File: src/rtl/snax_hwpe_periph_arbiter.sv
// Round-robin arbiter sharing one HWPE periph port among NumReq requesters, one transaction in flight.
// Optional read-response watchdog enabled by defining SNAX_HWPE_ARB_TIMEOUT_EN.
module snax_hwpe_periph_arbiter #(
    parameter int NumReq        = 2,
    parameter int TimeoutCycles = 256
) (
    input  logic                   clk_i,
    input  logic                   rst_i,
    input  logic [NumReq-1:0]      up_req_i,
    output logic [NumReq-1:0]      up_gnt_o,
    input  logic [NumReq-1:0][31:0] up_add_i,
    input  logic [NumReq-1:0]      up_wen_i,
    input  logic [NumReq-1:0][3:0] up_be_i,
    input  logic [NumReq-1:0][31:0] up_data_i,
    input  logic [NumReq-1:0][4:0] up_id_i,
    output logic [NumReq-1:0]      up_r_valid_o,
    output logic [31:0]            up_r_data_o,
    output logic [4:0]             up_r_id_o,
    output logic                   up_r_err_o,
    output logic                   periph_req_o,
    input  logic                   periph_gnt_i,
    output logic [31:0]            periph_add_o,
    output logic                   periph_wen_o,
    output logic [3:0]             periph_be_o,
    output logic [31:0]            periph_data_o,
    output logic [4:0]             periph_id_o,
    input  logic                   periph_r_valid_i,
    input  logic [31:0]            periph_r_data_i,
    input  logic [4:0]             periph_r_id_i
);

    localparam int IdxW = $clog2(NumReq);

    localparam logic [1:0] IDLE     = 2'd0;
    localparam logic [1:0] ISSUE    = 2'd1;
    localparam logic [1:0] WAIT_RSP = 2'd2;

    if (NumReq < 2 || NumReq > 8) begin : g_bad_num_req
        $error("NumReq must be in 2..8");
    end
    if (TimeoutCycles < 1) begin : g_bad_timeout
        $error("TimeoutCycles must be at least 1");
    end

    logic [1:0]        state_q;
    logic [IdxW-1:0]   rr_q, owner_q;
    logic [IdxW-1:0]   winner, cand, rr_next;
    logic              any_req;
    logic [NumReq-1:0] owner_oh;
    logic [NumReq-1:0] r_valid_q;
    logic [31:0]       r_data_q;
    logic [4:0]        r_id_q;

`ifdef SNAX_HWPE_ARB_TIMEOUT_EN
    localparam int CntW = $clog2(TimeoutCycles + 1);
    localparam logic [CntW-1:0] CntLast = CntW'(TimeoutCycles - 1);

    logic [CntW-1:0] cnt_q;
    logic [4:0]      rd_id_q;
    logic            r_err_q;

    assign up_r_err_o = r_err_q;
`else
    assign up_r_err_o = 1'b0;
`endif

    // NOTE: every variable gets a default before the loop so no latch is inferred.
    always_comb begin
        any_req = 1'b0;
        winner  = '0;
        cand    = '0;
        for (int k = 0; k < NumReq; k++) begin
            cand = IdxW'((int'(rr_q) + k) % NumReq);
            if (!any_req && up_req_i[cand]) begin
                any_req = 1'b1;
                winner  = cand;
            end
        end
    end

    assign rr_next  = IdxW'((int'(winner) + 1) % NumReq);
    assign owner_oh = {{(NumReq-1){1'b0}}, 1'b1} << owner_q;

    // Grant is combinational and forced low while reset is held.
    always_comb begin
        up_gnt_o = '0;
        if (!rst_i && state_q == IDLE && any_req) up_gnt_o[winner] = 1'b1;
    end

    assign periph_req_o = (state_q == ISSUE);
    assign up_r_valid_o = r_valid_q;
    assign up_r_data_o  = r_data_q;
    assign up_r_id_o    = r_id_q;

    // NOTE: sequential state uses non-blocking assignments only.
    always_ff @(posedge clk_i or posedge rst_i) begin
        if (rst_i) begin
            state_q       <= IDLE;
            rr_q          <= '0;
            owner_q       <= '0;
            periph_add_o  <= '0;
            periph_wen_o  <= 1'b0;
            periph_be_o   <= '0;
            periph_data_o <= '0;
            periph_id_o   <= '0;
            r_valid_q     <= '0;
            r_data_q      <= '0;
            r_id_q        <= '0;
`ifdef SNAX_HWPE_ARB_TIMEOUT_EN
            cnt_q         <= '0;
            rd_id_q       <= '0;
            r_err_q       <= 1'b0;
`endif
        end else begin
            r_valid_q <= '0;
            r_data_q  <= '0;
            r_id_q    <= '0;
`ifdef SNAX_HWPE_ARB_TIMEOUT_EN
            r_err_q   <= 1'b0;
`endif
            case (state_q)
                IDLE: begin
                    if (any_req) begin
                        periph_add_o  <= up_add_i[winner];
                        periph_wen_o  <= up_wen_i[winner];
                        periph_be_o   <= up_be_i[winner];
                        periph_data_o <= up_data_i[winner];
                        periph_id_o   <= up_id_i[winner];
                        owner_q       <= winner;
                        rr_q          <= rr_next;
                        state_q       <= ISSUE;
`ifdef SNAX_HWPE_ARB_TIMEOUT_EN
                        rd_id_q       <= up_id_i[winner];
`endif
                    end
                end
                ISSUE: begin
                    if (periph_gnt_i) begin
                        periph_add_o  <= '0;
                        periph_wen_o  <= 1'b0;
                        periph_be_o   <= '0;
                        periph_data_o <= '0;
                        periph_id_o   <= '0;
                        if (!periph_wen_o) begin
                            state_q <= IDLE;
                        end else if (periph_r_valid_i) begin
                            r_valid_q <= owner_oh;
                            r_data_q  <= periph_r_data_i;
                            r_id_q    <= periph_r_id_i;
                            state_q   <= IDLE;
                        end else begin
                            state_q <= WAIT_RSP;
`ifdef SNAX_HWPE_ARB_TIMEOUT_EN
                            cnt_q   <= '0;
`endif
                        end
                    end
                end
                WAIT_RSP: begin
                    if (periph_r_valid_i) begin
                        r_valid_q <= owner_oh;
                        r_data_q  <= periph_r_data_i;
                        r_id_q    <= periph_r_id_i;
                        state_q   <= IDLE;
`ifdef SNAX_HWPE_ARB_TIMEOUT_EN
                    end else if (cnt_q == CntLast) begin
                        // Counter reaches TimeoutCycles on this cycle: answer with an error.
                        r_valid_q <= owner_oh;
                        r_id_q    <= rd_id_q;
                        r_err_q   <= 1'b1;
                        state_q   <= IDLE;
                    end else begin
                        cnt_q <= cnt_q + 1'b1;
`endif
                    end
                end
                default: state_q <= IDLE;
            endcase
        end
    end

endmodule

File: config.mk
export PLATFORM = ihp-sg13g2
export DESIGN_NAME = snax_hwpe_periph_arbiter
export DESIGN_NICKNAME = d
export VERILOG_FILES = /design/src/rtl/snax_hwpe_periph_arbiter.sv
export SDC_FILE = /design/constraint.sdc
export NUM_CORES = 1
export LEC_CHECK = 0
export BUFFER_PORTS_ARGS = -buffer_cell sg13g2_buf_2
export CORE_AREA = 18 18 161 164
export CTS_BUF_LIST = sg13g2_buf_4 sg13g2_buf_8
export DETAILED_ROUTE_END_ITERATION = 8
export DIE_AREA = 0 0 179 182
export GPL_TIMING_DRIVEN = 0
export PLACE_DENSITY_LB_ADDON = 0.08
export REMOVE_ABC_BUFFERS = 1
export SETUP_SLACK_MARGIN = 0.4
export SLEW_MARGIN = 25
export SYNTH_ARGS = -nofsm -noshare
export SYNTH_HDL_FRONTEND = slang
export SYNTH_SLANG_ARGS = --single-unit
export TNS_END_PERCENT = 30
File: constraint.sdc
create_clock -name clk_i -period 5 [get_ports clk_i]
set_clock_uncertainty 0.2 [all_clocks]
set_input_delay 1 -clock clk_i [delete_from_list [all_inputs] [get_ports clk_i]]
set_output_delay 1 -clock clk_i [all_outputs]
set_load 0.01 [all_outputs]
==> results.md, run 1 <==
- The number of gates resized after CTS is 0.
- The synthesized netlist occupies a cell area of 9810 sq um.
- The number of violations reported at the end of detailed-routing iteration 0 is 177.
- The reported leakage power is 529 nW.
- The clock latency on the worst-skew pair is 0.30 ns.
- The setup path with the least slack is of type input pin to output pin.
- For the worst setup path, the data required time is 3.80 ns.
- Derived from the worst setup path, the maximum achievable clock frequency is 327 MHz.
- The transition time of the tightest slew-check pin is 0.254 ns.
- The detail-routed net length per standard cell is 30.2 um.
- The number of H-tree branching levels is 5.
- The maximum fanout along the worst path is 6.
- Of the total synthesized cell area, the portion taken by AND, OR, NAND and NOR gates is 0.119.
- Across the run, the number of max-cap violations was 0.
- The proportion of layout cells with a drive suffix above 1 is 0.431.
- The synthesized design spends more area on one cell type than any other, namely dfrbpq_1.
- The worst-case IR drop observed on VDD is 0.00403 V.
- The core region is 20,500 sq um.
- The capture instance of the worst register-to-register path is periph_add_o[17]$_DFFE_PP0P_.
- The tightest min-delay check is of the register to register type.
- Summing all flip-flop and latch instances after layout gives 5730 sq um.
- Setup repair after global routing left no endpoint under its margin.
- The net total in the final layout is 1,015.
- 308 I/O pins were placed.
- The mux contribution to synthesized area is 0.139.
- Counting along the longest clock path gives a buffer depth of 3.
- The worst-case register-to-register setup slack is 3.14 ns.
- Fill cells in the final layout number 1,017.
- The source of the worst hold timing path is owner_q$_DFFE_PP0P_.
- The final count of pins violating max slew is 0.
- The initial utilization of the core area, before any placement, comes to 0.479.
- The final route contains 4,261 vias.
- In this run the tool buffered the top-level ports with 306 buffer cells.
- STA classifies the critical path endpoint as an output pin.
- For this run, global-route usage on Metal4 was measured as 0.
- The first-pass detailed-route iteration total is 4.
- Before CTS, the worst setup slack after placement is 1.94 ns.
- Synthesis produced a netlist whose cell count is 434.
- The final number of hold-violating endpoints was 0.
- Measured in cells, the most critical reg-to-reg path has a length of 6.
- For this run, the number of Yosys warnings is 1.
- The die is 179 um wide.
- The number of global-route vias before repair is 4,812.
- For this run, global-route usage on Metal3 was measured as 0.165.
- The area fraction in compound gates after synthesis is 0.0995.
- The worst hold path depth is 1.
- Counting distinct cell types in the post-synthesis netlist gives 22.
- The max-fanout violation count was 1.
- The worst hold path terminates at up_r_valid_o[0]$_DFF_PP0_.
- The synthesized design contains 117 register bits.
- In this run the critical register-to-register path is launched from rr_q$_DFFE_PP0P_.
- Data on the critical path arrives at its endpoint at 1.86 ns.
- Ranked by total cell area, the synthesized netlist is headed by dfrbpq_1, mux2_1, a21o_1, nor2b_1, and2_1.
- The antenna cell count is 0.
- The worst setup path is launched from an input pin.
- By area, the combinational part of the netlist is dominated by multiplexers.
- Relative to the synthesized area, the layout overhead comes to 39.9%.
- The first global-routing pass estimated 36.0 mm of wire.
- The total of endpoints with negative setup slack in the final report is 0.
- The detailed-placement wirelength estimate is 20.6 mm.
- The final worst setup slack is 1.94 ns.
- Tap insertion was completed with 0 tapcells.
- The xor-xnor portion of the synthesized cell area is 0.
- The count of hold-fix buffers inserted at cts is 0.
- TritonCTS built the clock tree.
- Each instance of the synthesized netlist takes up on average 22.6 sq um.
- For this run, design rule violations remaining after detail routing come to 0.
- For this design the ratio of total power to cell area is 276 nW/um^2.
- The final reports fail on fanout limit.
- The routability congestion estimate is 0.584.
- The initialized floorplan defines 38 standard-cell rows.
- The initial antenna violation count came to 0.
- Across every metal layer, demand over resource in global routing totals 0.100.
- The number of clock sinks seen by CTS is 117.
- The total wire length after detailed routing is 25.1 mm.
- The ratio of final minimum period to clock period is 0.612.
- After clock tree synthesis, the clock-pin slew on the worst setup and hold paths is 0.02 ns.
- Once layout is complete, the utilization of the core stands at 0.670.
- Measured along the y axis, the die boundary spans 182 um.
- The run finished, with violations left.
- For this run, global-route usage on Metal2 was measured as 0.242.
- Measured against its own limit, the worst slew margin works out to 0.899.
- The sequential-to-total area share from yosys stat is 0.584.
- In this run the remaining antenna-violating nets after routing total 0.
- Dividing the detail-routed via count by the number of cells gives 5.12.
- The global routing stage identified its most utilized layer as Metal2.
- Summing all multi-input logic gate instances after layout gives 3500 sq um.
- The top-area cell type share of the netlist area is 0.584.
- Entering global routing, the biggest net connects 17 pins.
- Summed over all layers, the global routing overflow is 0.
- The root buffer cell is buf_8.
- The total chip power is 0.00378 W.
- Clock tree synthesis inserted a total of 49 buffers.
- Buffers added to address setup during post-CTS repair amount to 0.
- The worst path needs 3.06 ns of the cycle, external delays included.
- The die covers 32,600 sq um.
-- cells in the mapped netlist --
cell / instances
a21o_1: 74
a21oi_1: 1
and2_1: 38
and2_2: 1
buf_1: 6
buf_16: 3
buf_2: 10
buf_4: 3
buf_8: 10
dfrbpq_1: 117
inv_1: 4
mux2_1: 75
nand2_1: 1
nand2b_1: 1
nand2b_2: 1
nor2_1: 2
nor2b_1: 77
nor3_1: 4
nor3_2: 1
o21ai_1: 3
or3_2: 1
tielo: 1
-- logic make-up after synthesis --
logic type	count (synthesis)
other cells	1
mux	75
buf+inv	36
compound gates	78
simple gates	127
flops	117
-- flip-flops by register name, summed over array words and instances (netlist names) --
name and flops:
periph_be_o 4, up_r_id_o 5, up_r_data_o 32, up_r_valid_o 2
owner_q 1, periph_data_o 32, periph_id_o 5, rr_q 1
periph_add_o 32, periph_wen_o 1, state_q 2
-- layout make-up --
cell class / instances / share of cell area
clock buffers: 49 / 0.0842
clock inverters: 11 / 0.00436
inverters: 4 / 0.00159
multi-input cells: 280 / 0.255
flip-flops and latches: 117 / 0.418
tie cells: 1 / 0.000529
repair buffers: 371 / 0.237
-- cell usage in the layout (no fill, tap or decap), types with 2 or more instances in the layout --
cell type  instances
buf_8             49
and2_1            38
mux2_1            75
nor3_1             4
nor2b_1           77
dfrbpq_1         117
buf_1             65
buf_2            306
inv_1             15
nor2_1             2
o21ai_1            3
a21o_1            74
-- stage by stage --
step	hold WS, ns	TNS [ns]	cells	area [sq um]
detailed placement	0.0766	0	773	12500
CTS	0.0768	0	833	13700
floorplan	0.0370	-0.698	402	9260
global route	0.0928	0	833	13700
global placement	0.0539	-36.84	708	12000
finish	0.0729	0	833	13700
-- routing by layer --
layer | share of wire | wire length, um | vias up
Metal3 | 0.46 | 11500 | 26
Metal5 | 0 | 0 | -
Metal2 | 0.53 | 13300 | 1886
Metal1 | - | - | 2349
Metal4 | 0.011 | 272 | 0
-- how the worst max path moves through the flow --
stage | start | to | depth (start not counted)
floorplan | up_req_i[0] | up_gnt_o[0] | 4
finish | up_req_i[0] | up_gnt_o[0] | 7
global route | up_req_i[0] | up_gnt_o[0] | 7
detailed placement | up_req_i[0] | up_gnt_o[0] | 7
CTS | up_req_i[0] | up_gnt_o[0] | 7
global placement | up_req_i[0] | up_gnt_o[0] | 6
-- critical path, stage by stage --
cell     delay [ns]
buf_2          0.06
inv_1          0.03
o21ai_1        0.22
buf_1          0.23
inv_1          0.10
nor3_1         0.10
buf_2          0.12
-- report_power, final --
group,internal [W],total (W),switching (W)
logic,0.000511,0.000939,0.000429
registers,0.00171,0.00179,0.0000873
clock network,0.000721,0.00105,0.000329
total,0.00294,0.00378,0.000845
(Power assumes the default switching activity.)
==> run 2, diff against run 1 <==
--- a/config.mk
+++ b/config.mk
@@ -6,10 +6,10 @@
 export NUM_CORES = 1
 export LEC_CHECK = 0
 export BUFFER_PORTS_ARGS = -buffer_cell sg13g2_buf_2
-export CORE_AREA = 18 18 161 164
+export CORE_AREA = 18 18 162 165
 export CTS_BUF_LIST = sg13g2_buf_4 sg13g2_buf_8
 export DETAILED_ROUTE_END_ITERATION = 8
-export DIE_AREA = 0 0 179 182
+export DIE_AREA = 0 0 180 183
 export GPL_TIMING_DRIVEN = 0
 export PLACE_DENSITY_LB_ADDON = 0.08
 export REMOVE_ABC_BUFFERS = 1
==> constraint.sdc (replaced) <==
create_clock -name clk_i -period 3.09 [get_ports clk_i]
set_clock_uncertainty 0.2 [all_clocks]
set_input_delay 0.618 -clock clk_i [delete_from_list [all_inputs] [get_ports clk_i]]
set_output_delay 0.618 -clock clk_i [all_outputs]
set_load 0.01 [all_outputs]
==> results.md, run 2 (synthesis results as in run 1) <==
- The run finished, with violations left.
- The checks that failed: fanout limit.
- The core footprint is 20,600 sq um.
- The cell count after placement is 775.
- Summed over all layers, the routed wires come to 25.4 mm.
- The initial cell density of the core is 0.476.
- In this run the critical register-to-register path is captured at periph_data_o[12]$_DFFE_PP0P_.
- For the worst setup path, the data arrival time is 1.47 ns.
- The final number of hold-violating endpoints is 0.
- The final count of pins violating max slew is 0.
- The congestion estimate from routability-driven global placement came to 0.591.
- For this design the static power due to leakage is 541 nW.
- The startpoint of the most critical setup path is up_req_i[0].
- 308 I/O pins were placed.
- The initial antenna violation count is 0.
- For this run, design rule violations remaining after detail routing come to 0.
- In the routed layout, each cell is associated on average with a via count of 5.21.
- After detailed placement, the total cell area comes to 12,500 sq um.
- The number of tap cells inserted is 0.
- TritonCTS built the clock tree.
- Across the whole layout, storage elements account for 5730 sq um.
- The class of the most critical hold timing path is register to register.
- Compared with the post-synthesis result, the final layout area differs by 40.0%.
- After clock tree synthesis, the flow added hold-fix buffers numbering 0.
- The clock tree synthesis step divided the H-tree into 5 levels.
- The busiest layer in global routing is Metal2.
- The maximum count of clock buffers along a single path is 3.
- Post-CTS repair changed the size of 0 cells.
- The total of endpoints with negative setup slack in the final report is 0.
- The clock edge transition at the registers on the reported setup and hold paths is 0.02 ns.
- The endpoint class of the critical path is an output pin.
- The total overflow left after global routing is 0.
- For this design the total switching power over the nets is 0.00137 W.
- The later pin in the worst-skew pair is clocked with a latency of 0.29 ns.
- The worst-case register-to-register setup slack is 1.29 ns.
- Leaving out fill and tap cells, the most frequent cell in the layout is buf_2.
- At the placement stage, the worst setup path has a slack of 0.721 ns.
- Along the worst hold path, the cell count comes to 1.
- The worst pin sits at a relative slew slack of 0.895.
- In the final layout, the multi-input gates occupy 3500 sq um.
- The full die area is 32,900 sq um.
- The shortest period the worst path allows is 2.29 ns.
- Of the total power, the clock network draws 0.277.
- The maximum clock frequency is 438 MHz.
- The number of vias after detailed routing is 4,354.
- The final worst setup slack is 0.804 ns.
- The ratio of final minimum period to clock period is 0.740.
- The finished layout holds 835 standard cells, fillers aside.
- The die width is 180 um.
- The antenna cell count is 0.
- Clock tree synthesis found a total of 117 sinks.
- Max-cap violations in this run came to 0.
- The end of the critical path is up_gnt_o[0].
- The first detailed-routing pass ran for 5 iterations.
- The power per cell area is 445 nW/um^2.
- Entering global routing, the biggest net connects 17 pins.
- The number of placement rows is 38.
- The proportion of layout cells with a drive suffix above 1 is 0.430.
- The number of violations reported at the end of detailed-routing iteration 0 is 171.
- The worst register-to-register path begins at rr_q$_DFFE_PP0P_.
- The Metal4 routing resource usage after global routing is 0.000964.
- The max-fanout violation count came to 1.
- The count of buffers added on input and output ports is 306.
- The number of nets with antenna violations after detailed routing is 0.
- The finished cells cover 13,700 sq um.
- The global routing usage on Metal2 is 0.254.
- The number of cells on the worst reg-to-reg path is 6.
- The worst setup path category is input pin to output pin.
- At the pin with the least slew margin, the transition time is 0.264 ns.
- The filler cells instantiated in the layout total 1,006.
- The detail-routed net length per standard cell is 30.4 um.
- The first-pass GRT wire length is 37.3 mm.
- The global routing usage summed across all routing layers is 0.102.
- The required time at the endpoint of the critical path is 2.27 ns.
- VDD sags by at most 0.00977 V.
- CTS placed an instance of buf_8 at the clock tree root.
- The top cell types in the final layout, fill and taps aside, are buf_2, dfrbpq_1, nor2b_1, mux2_1, a21o_1.
- The Metal3 capacity usage during global routing is 0.165.
- The detailed-placement wirelength estimate is 21.0 mm.
- Counting the buffers created by CTS gives 49.
- After the last flow step, the layout net total stands at 1,017.
- The worst setup path is launched from an input pin.
- The sequential share of power is 0.474.
- The number of global-route vias before repair is 4,815.
- The share of total power consumed by net switching is 0.223.
- The total chip power is 0.00612 W.
- Setup repair after global routing left no endpoint under its margin.
- The part of the total power dissipated in combinational logic is 0.249.
- The maximum fanout along the worst path is 6.
- The fraction of the core area covered by cells at the end of the flow is 0.667.
- The post-CTS setup buffer count is 0.
- The die extent in y is 183 um.
- Cell internal power was estimated by the tool at 0.00476 W.
-- run 2: per-stage QoR --
step	TNS [ns]	hold WS, ns
floorplan	-92.20	0.0370
global placement	-233.61	0.0529
detailed placement	0	0.0472
CTS	0	0.0633
global route	0	0.0758
finish	0	0.0622
-- run 2: critical path, cell delays in order --
cell,delay [ns]
buf_2,0.06
inv_1,0.03
o21ai_1,0.21
buf_1,0.23
inv_1,0.10
nor3_1,0.10
buf_2,0.12
-- run 2: power groups by stage --
stage,logic [W],clock network [W],registers [W]
5_1_grt,0.00165,0.00180,0.00294
3_5_place_dp,0.00155,0,0.00292
3_3_place_gp,0.00163,0,0.00291
4_1_cts,0.00155,0.00171,0.00291
6_report,0.00152,0.00170,0.00290
2_1_floorplan,0.000817,0,0.00301
-- run 2: how the worst min path moves through the flow --
stage | slack [ns] | endpoint | startpoint
after floorplan | 0.04 | up_r_valid_o[0]$_DFF_PP0_ | owner_q$_DFFE_PP0P_
after global placement | 0.05 | up_r_valid_o[0]$_DFF_PP0_ | owner_q$_DFFE_PP0P_
after detailed placement | 0.05 | up_r_valid_o[0]$_DFF_PP0_ | owner_q$_DFFE_PP0P_
after CTS | 0.06 | up_r_valid_o[0]$_DFF_PP0_ | owner_q$_DFFE_PP0P_
after global routing | 0.08 | up_r_valid_o[0]$_DFF_PP0_ | owner_q$_DFFE_PP0P_
final | 0.06 | up_r_valid_o[0]$_DFF_PP0_ | owner_q$_DFFE_PP0P_
-- run 2: per-layer routing --
layer   wire (um)  share of wire
Metal5          0              0
Metal4        268          0.011
Metal3      11700           0.46
Metal2      13400           0.53
-- run 2: layout make-up --
class | instances | area share
clock inverters | 11 | 0.00436
tie cells | 1 | 0.000528
flip-flops and latches | 117 | 0.417
repair buffers | 373 | 0.237
inverters | 4 | 0.00158
multi-input cells | 280 | 0.255
clock buffers | 49 | 0.0841
==> run 3, diff against run 2 <==
--- a/config.mk
+++ b/config.mk
@@ -6,10 +6,10 @@
 export NUM_CORES = 1
 export LEC_CHECK = 0
 export BUFFER_PORTS_ARGS = -buffer_cell sg13g2_buf_2
-export CORE_AREA = 18 18 162 165
+export CORE_AREA = 18 18 171 174
 export CTS_BUF_LIST = sg13g2_buf_4 sg13g2_buf_8
 export DETAILED_ROUTE_END_ITERATION = 8
-export DIE_AREA = 0 0 180 183
+export DIE_AREA = 0 0 189 192
 export GPL_TIMING_DRIVEN = 0
 export PLACE_DENSITY_LB_ADDON = 0.08
 export REMOVE_ABC_BUFFERS = 1
==> constraint.sdc (replaced) <==
create_clock -name clk_i -period 1.9 [get_ports clk_i]
set_clock_uncertainty 0.2 [all_clocks]
set_input_delay 0.38 -clock clk_i [delete_from_list [all_inputs] [get_ports clk_i]]
set_output_delay 0.38 -clock clk_i [all_outputs]
set_load 0.01 [all_outputs]
==> results.md, run 3 (synthesis results as in run 1) <==
- The root buffer cell is buf_8.
- The final number of hold-violating endpoints is 0.
- Clock-pin slew was measured on the worst setup and hold paths at 0.02 ns.
- The die is 189 um wide.
- The transition time of the tightest slew-check pin is 0.234 ns.
- The number of global-route vias before repair came to 4,866.
- The clock tree from TritonCTS is built.
- In this run the critical register-to-register path is launched from rr_q$_DFFE_PP0P_.
- In this run the number of H-tree levels came out at 5.
- At the placement stage, the worst setup path has a slack of -0.474 ns.
- The detail-routed net length per standard cell is 30.8 um.
- The max-fanout violation count is 1.
- Once layout is done, the placed cells without fillers occupy 13,900 sq um.
- At the end of routability-driven placement, the weighted congestion stood at 0.625.
- The library cell used most frequently in the layout, excluding fill and tap cells, is buf_2.
- In the final design database the tool counted 1,019 nets.
- In the layout the commonest cells are buf_2, dfrbpq_1, nor2b_1, mux2_1, a21o_1.
- In this run the deepest clock path goes through 3 buffers.
- The number of cells in the finished layout apart from fillers is 837.
- The worst ir drop on vdd is 0.00642 V.
- The source of the worst hold timing path is periph_r_data_i[13].
- The startpoint type of the worst setup path is a register.
- The final reports fail on fanout limit.
- The count of fill cells added during filler insertion is 1,275.
- The total chip power is 0.0100 W.
- The reported leakage power is 717 nW.
- Data on the critical path is required at its endpoint by 1.32 ns.
- The number of violations of the max-capacitance limit is 0.
- The count of input and output buffers is 306.
- The number of nets with antenna violations after detailed routing is 0.
- The growth of design area from synthesis to finish is 41.4%.
- The total wire length after detailed routing is 25.8 mm.
- The routed length on Metal4 is 94 um.
- The number of ports placed on the die boundary is 308.
- Summed over all nets, wire length on Metal3 after detailed routing comes to 12.2 mm.
- The worst setup path is captured at an output pin.
- The flow ran to the end, but the final reports show violations.
- Dividing the final minimum period by the clock period gives 0.797.
- The number of violations reported at the end of detailed-routing iteration 0 is 144.
- The number of clock sinks seen by CTS is 117.
- Buffers inserted during clock tree synthesis total 49.
- The core footprint is 23,700 sq um.
- Setup repair after global routing could not meet its margin everywhere.
- The pre-antenna-repair detailed-routing pass consisted of 4 iterations.
- The worst path arrival time is 0.93 ns.
- The cell count after placement is 773.
- Entering global routing, the biggest net connects 17 pins.
- The startpoint of the most critical setup path is state_q[1]$_DFFE_PP0P_.
- The die covers 36,300 sq um.
- The detailed-placement wirelength estimate is 21.1 mm.
- The number of antenna diodes in the final layout is 0.
- Once placement finished, the instance area stood at 12,500 sq um.
- The initial antenna violation count was 0.
- The final count of pins violating max slew is 0.
- The die extent in y is 192 um.
- After detailed routing, the wire length on Metal2 is 13.5 mm.
- Derived from the worst setup path, the maximum achievable clock frequency is 660 MHz.
- Setup violations remaining at the end of the flow were counted as 0.
- In the final layout, the share of cells above drive strength 1 is 0.455.
- Of all nets on the critical path, the largest fanout is 5.
- Across all setup checks in the final design, the least slack found is 0.386 ns.
- The number of vias per cell is 5.16.
- The class of the most critical hold timing path is input pin to register.
- Dividing total power by cell area gives a power density of 722 nW/um^2.
- In this run the tightest slew margin relative to its limit is 0.907.
- The residual DRC count is 0.
- The number of placement rows is 41.
- The worst setup path category is register to output pin.
- The initial cell density of the core is 0.415.
- Tap insertion was completed with 0 tapcells.
- The later pin in the worst-skew pair is clocked with a latency of 0.30 ns.
- In the global route stage, overall resource usage came out at 0.0935.
- The number of vias after detailed routing is 4,321.
- The shortest period the worst path allows is 1.51 ns.
- The first global-routing pass estimated 37.2 mm of wire.
- The total global routing overflow is 0.
-- run 3: where the power goes --
group / switching, W / total, W / internal (W)
logic: 0.00114 / 0.00253 / 0.00138
registers: 0.000232 / 0.00472 / 0.00449
clock network: 0.000870 / 0.00277 / 0.00190
-- run 3: worst paths after layout --
kind	depth (start not counted)	slack, ns	end
max	3	0.39	up_gnt_o[0]
max in group asynchronous	6	0.51	periph_data_o[16]$_DFFE_PP0P_
min reg2reg	1	0.06	up_r_valid_o[0]$_DFF_PP0_
min in group asynchronous	4	0.42	periph_data_o[5]$_DFFE_PP0P_
min	2	0.03	up_r_data_o[13]$_DFF_PP0_
max reg2reg	7	0.44	periph_add_o[8]$_DFFE_PP0P_
-- run 3: final cells by class --
| class | instances | area, sq um | share of cell area |
|---|---|---|---|
| Clock buffer | 49 | 1160 | 0.0833 |
| Timing Repair Buffer | 375 | 3380 | 0.244 |
| Sequential cell | 117 | 5740 | 0.413 |
| Multi-Input combinational cell | 280 | 3520 | 0.253 |
| Inverter | 4 | 23.6 | 0.00170 |
| Tie cell | 1 | 7.26 | 0.000523 |
| Clock inverter | 11 | 59.9 | 0.00431 |
-- run 3: worst max-delay path: stages (launching register included) --
cell	delay, ns
dfrbpq_1	0.21
or3_2	0.22
nor3_2	0.10
buf_2	0.11
-- run 3: repair_timing --
action / in CTS / in global routing
setup endpoints to repair: 80 / 53
endpoints found under the hold margin: 1 / 1
gates resized for setup: 26 / 5
pin swaps: 1 / 0
setup buffers: 2 / 0
hold buffers: 1 / 1
-- run 3: layer usage --
layer	GRT usage	share of wire
Metal5	0	0
Metal3	0.156	0.47
Metal2	0.226	0.52
Metal4	0	0.0036
-- run 3: per-stage QoR --
step / util / TNS, ns / hold WS [ns]
4_1_cts: 0.585 / 0 / 0.00912
3_3_place_gp: 0.509 / -430.83 / 0.0563
5_1_grt: 0.587 / 0 / 0.00206
2_1_floorplan: - / -270.49 / 0.0370
3_5_place_dp: 0.529 / -12.29 / 0.0645
6_report: 0.587 / 0 / 0.0296
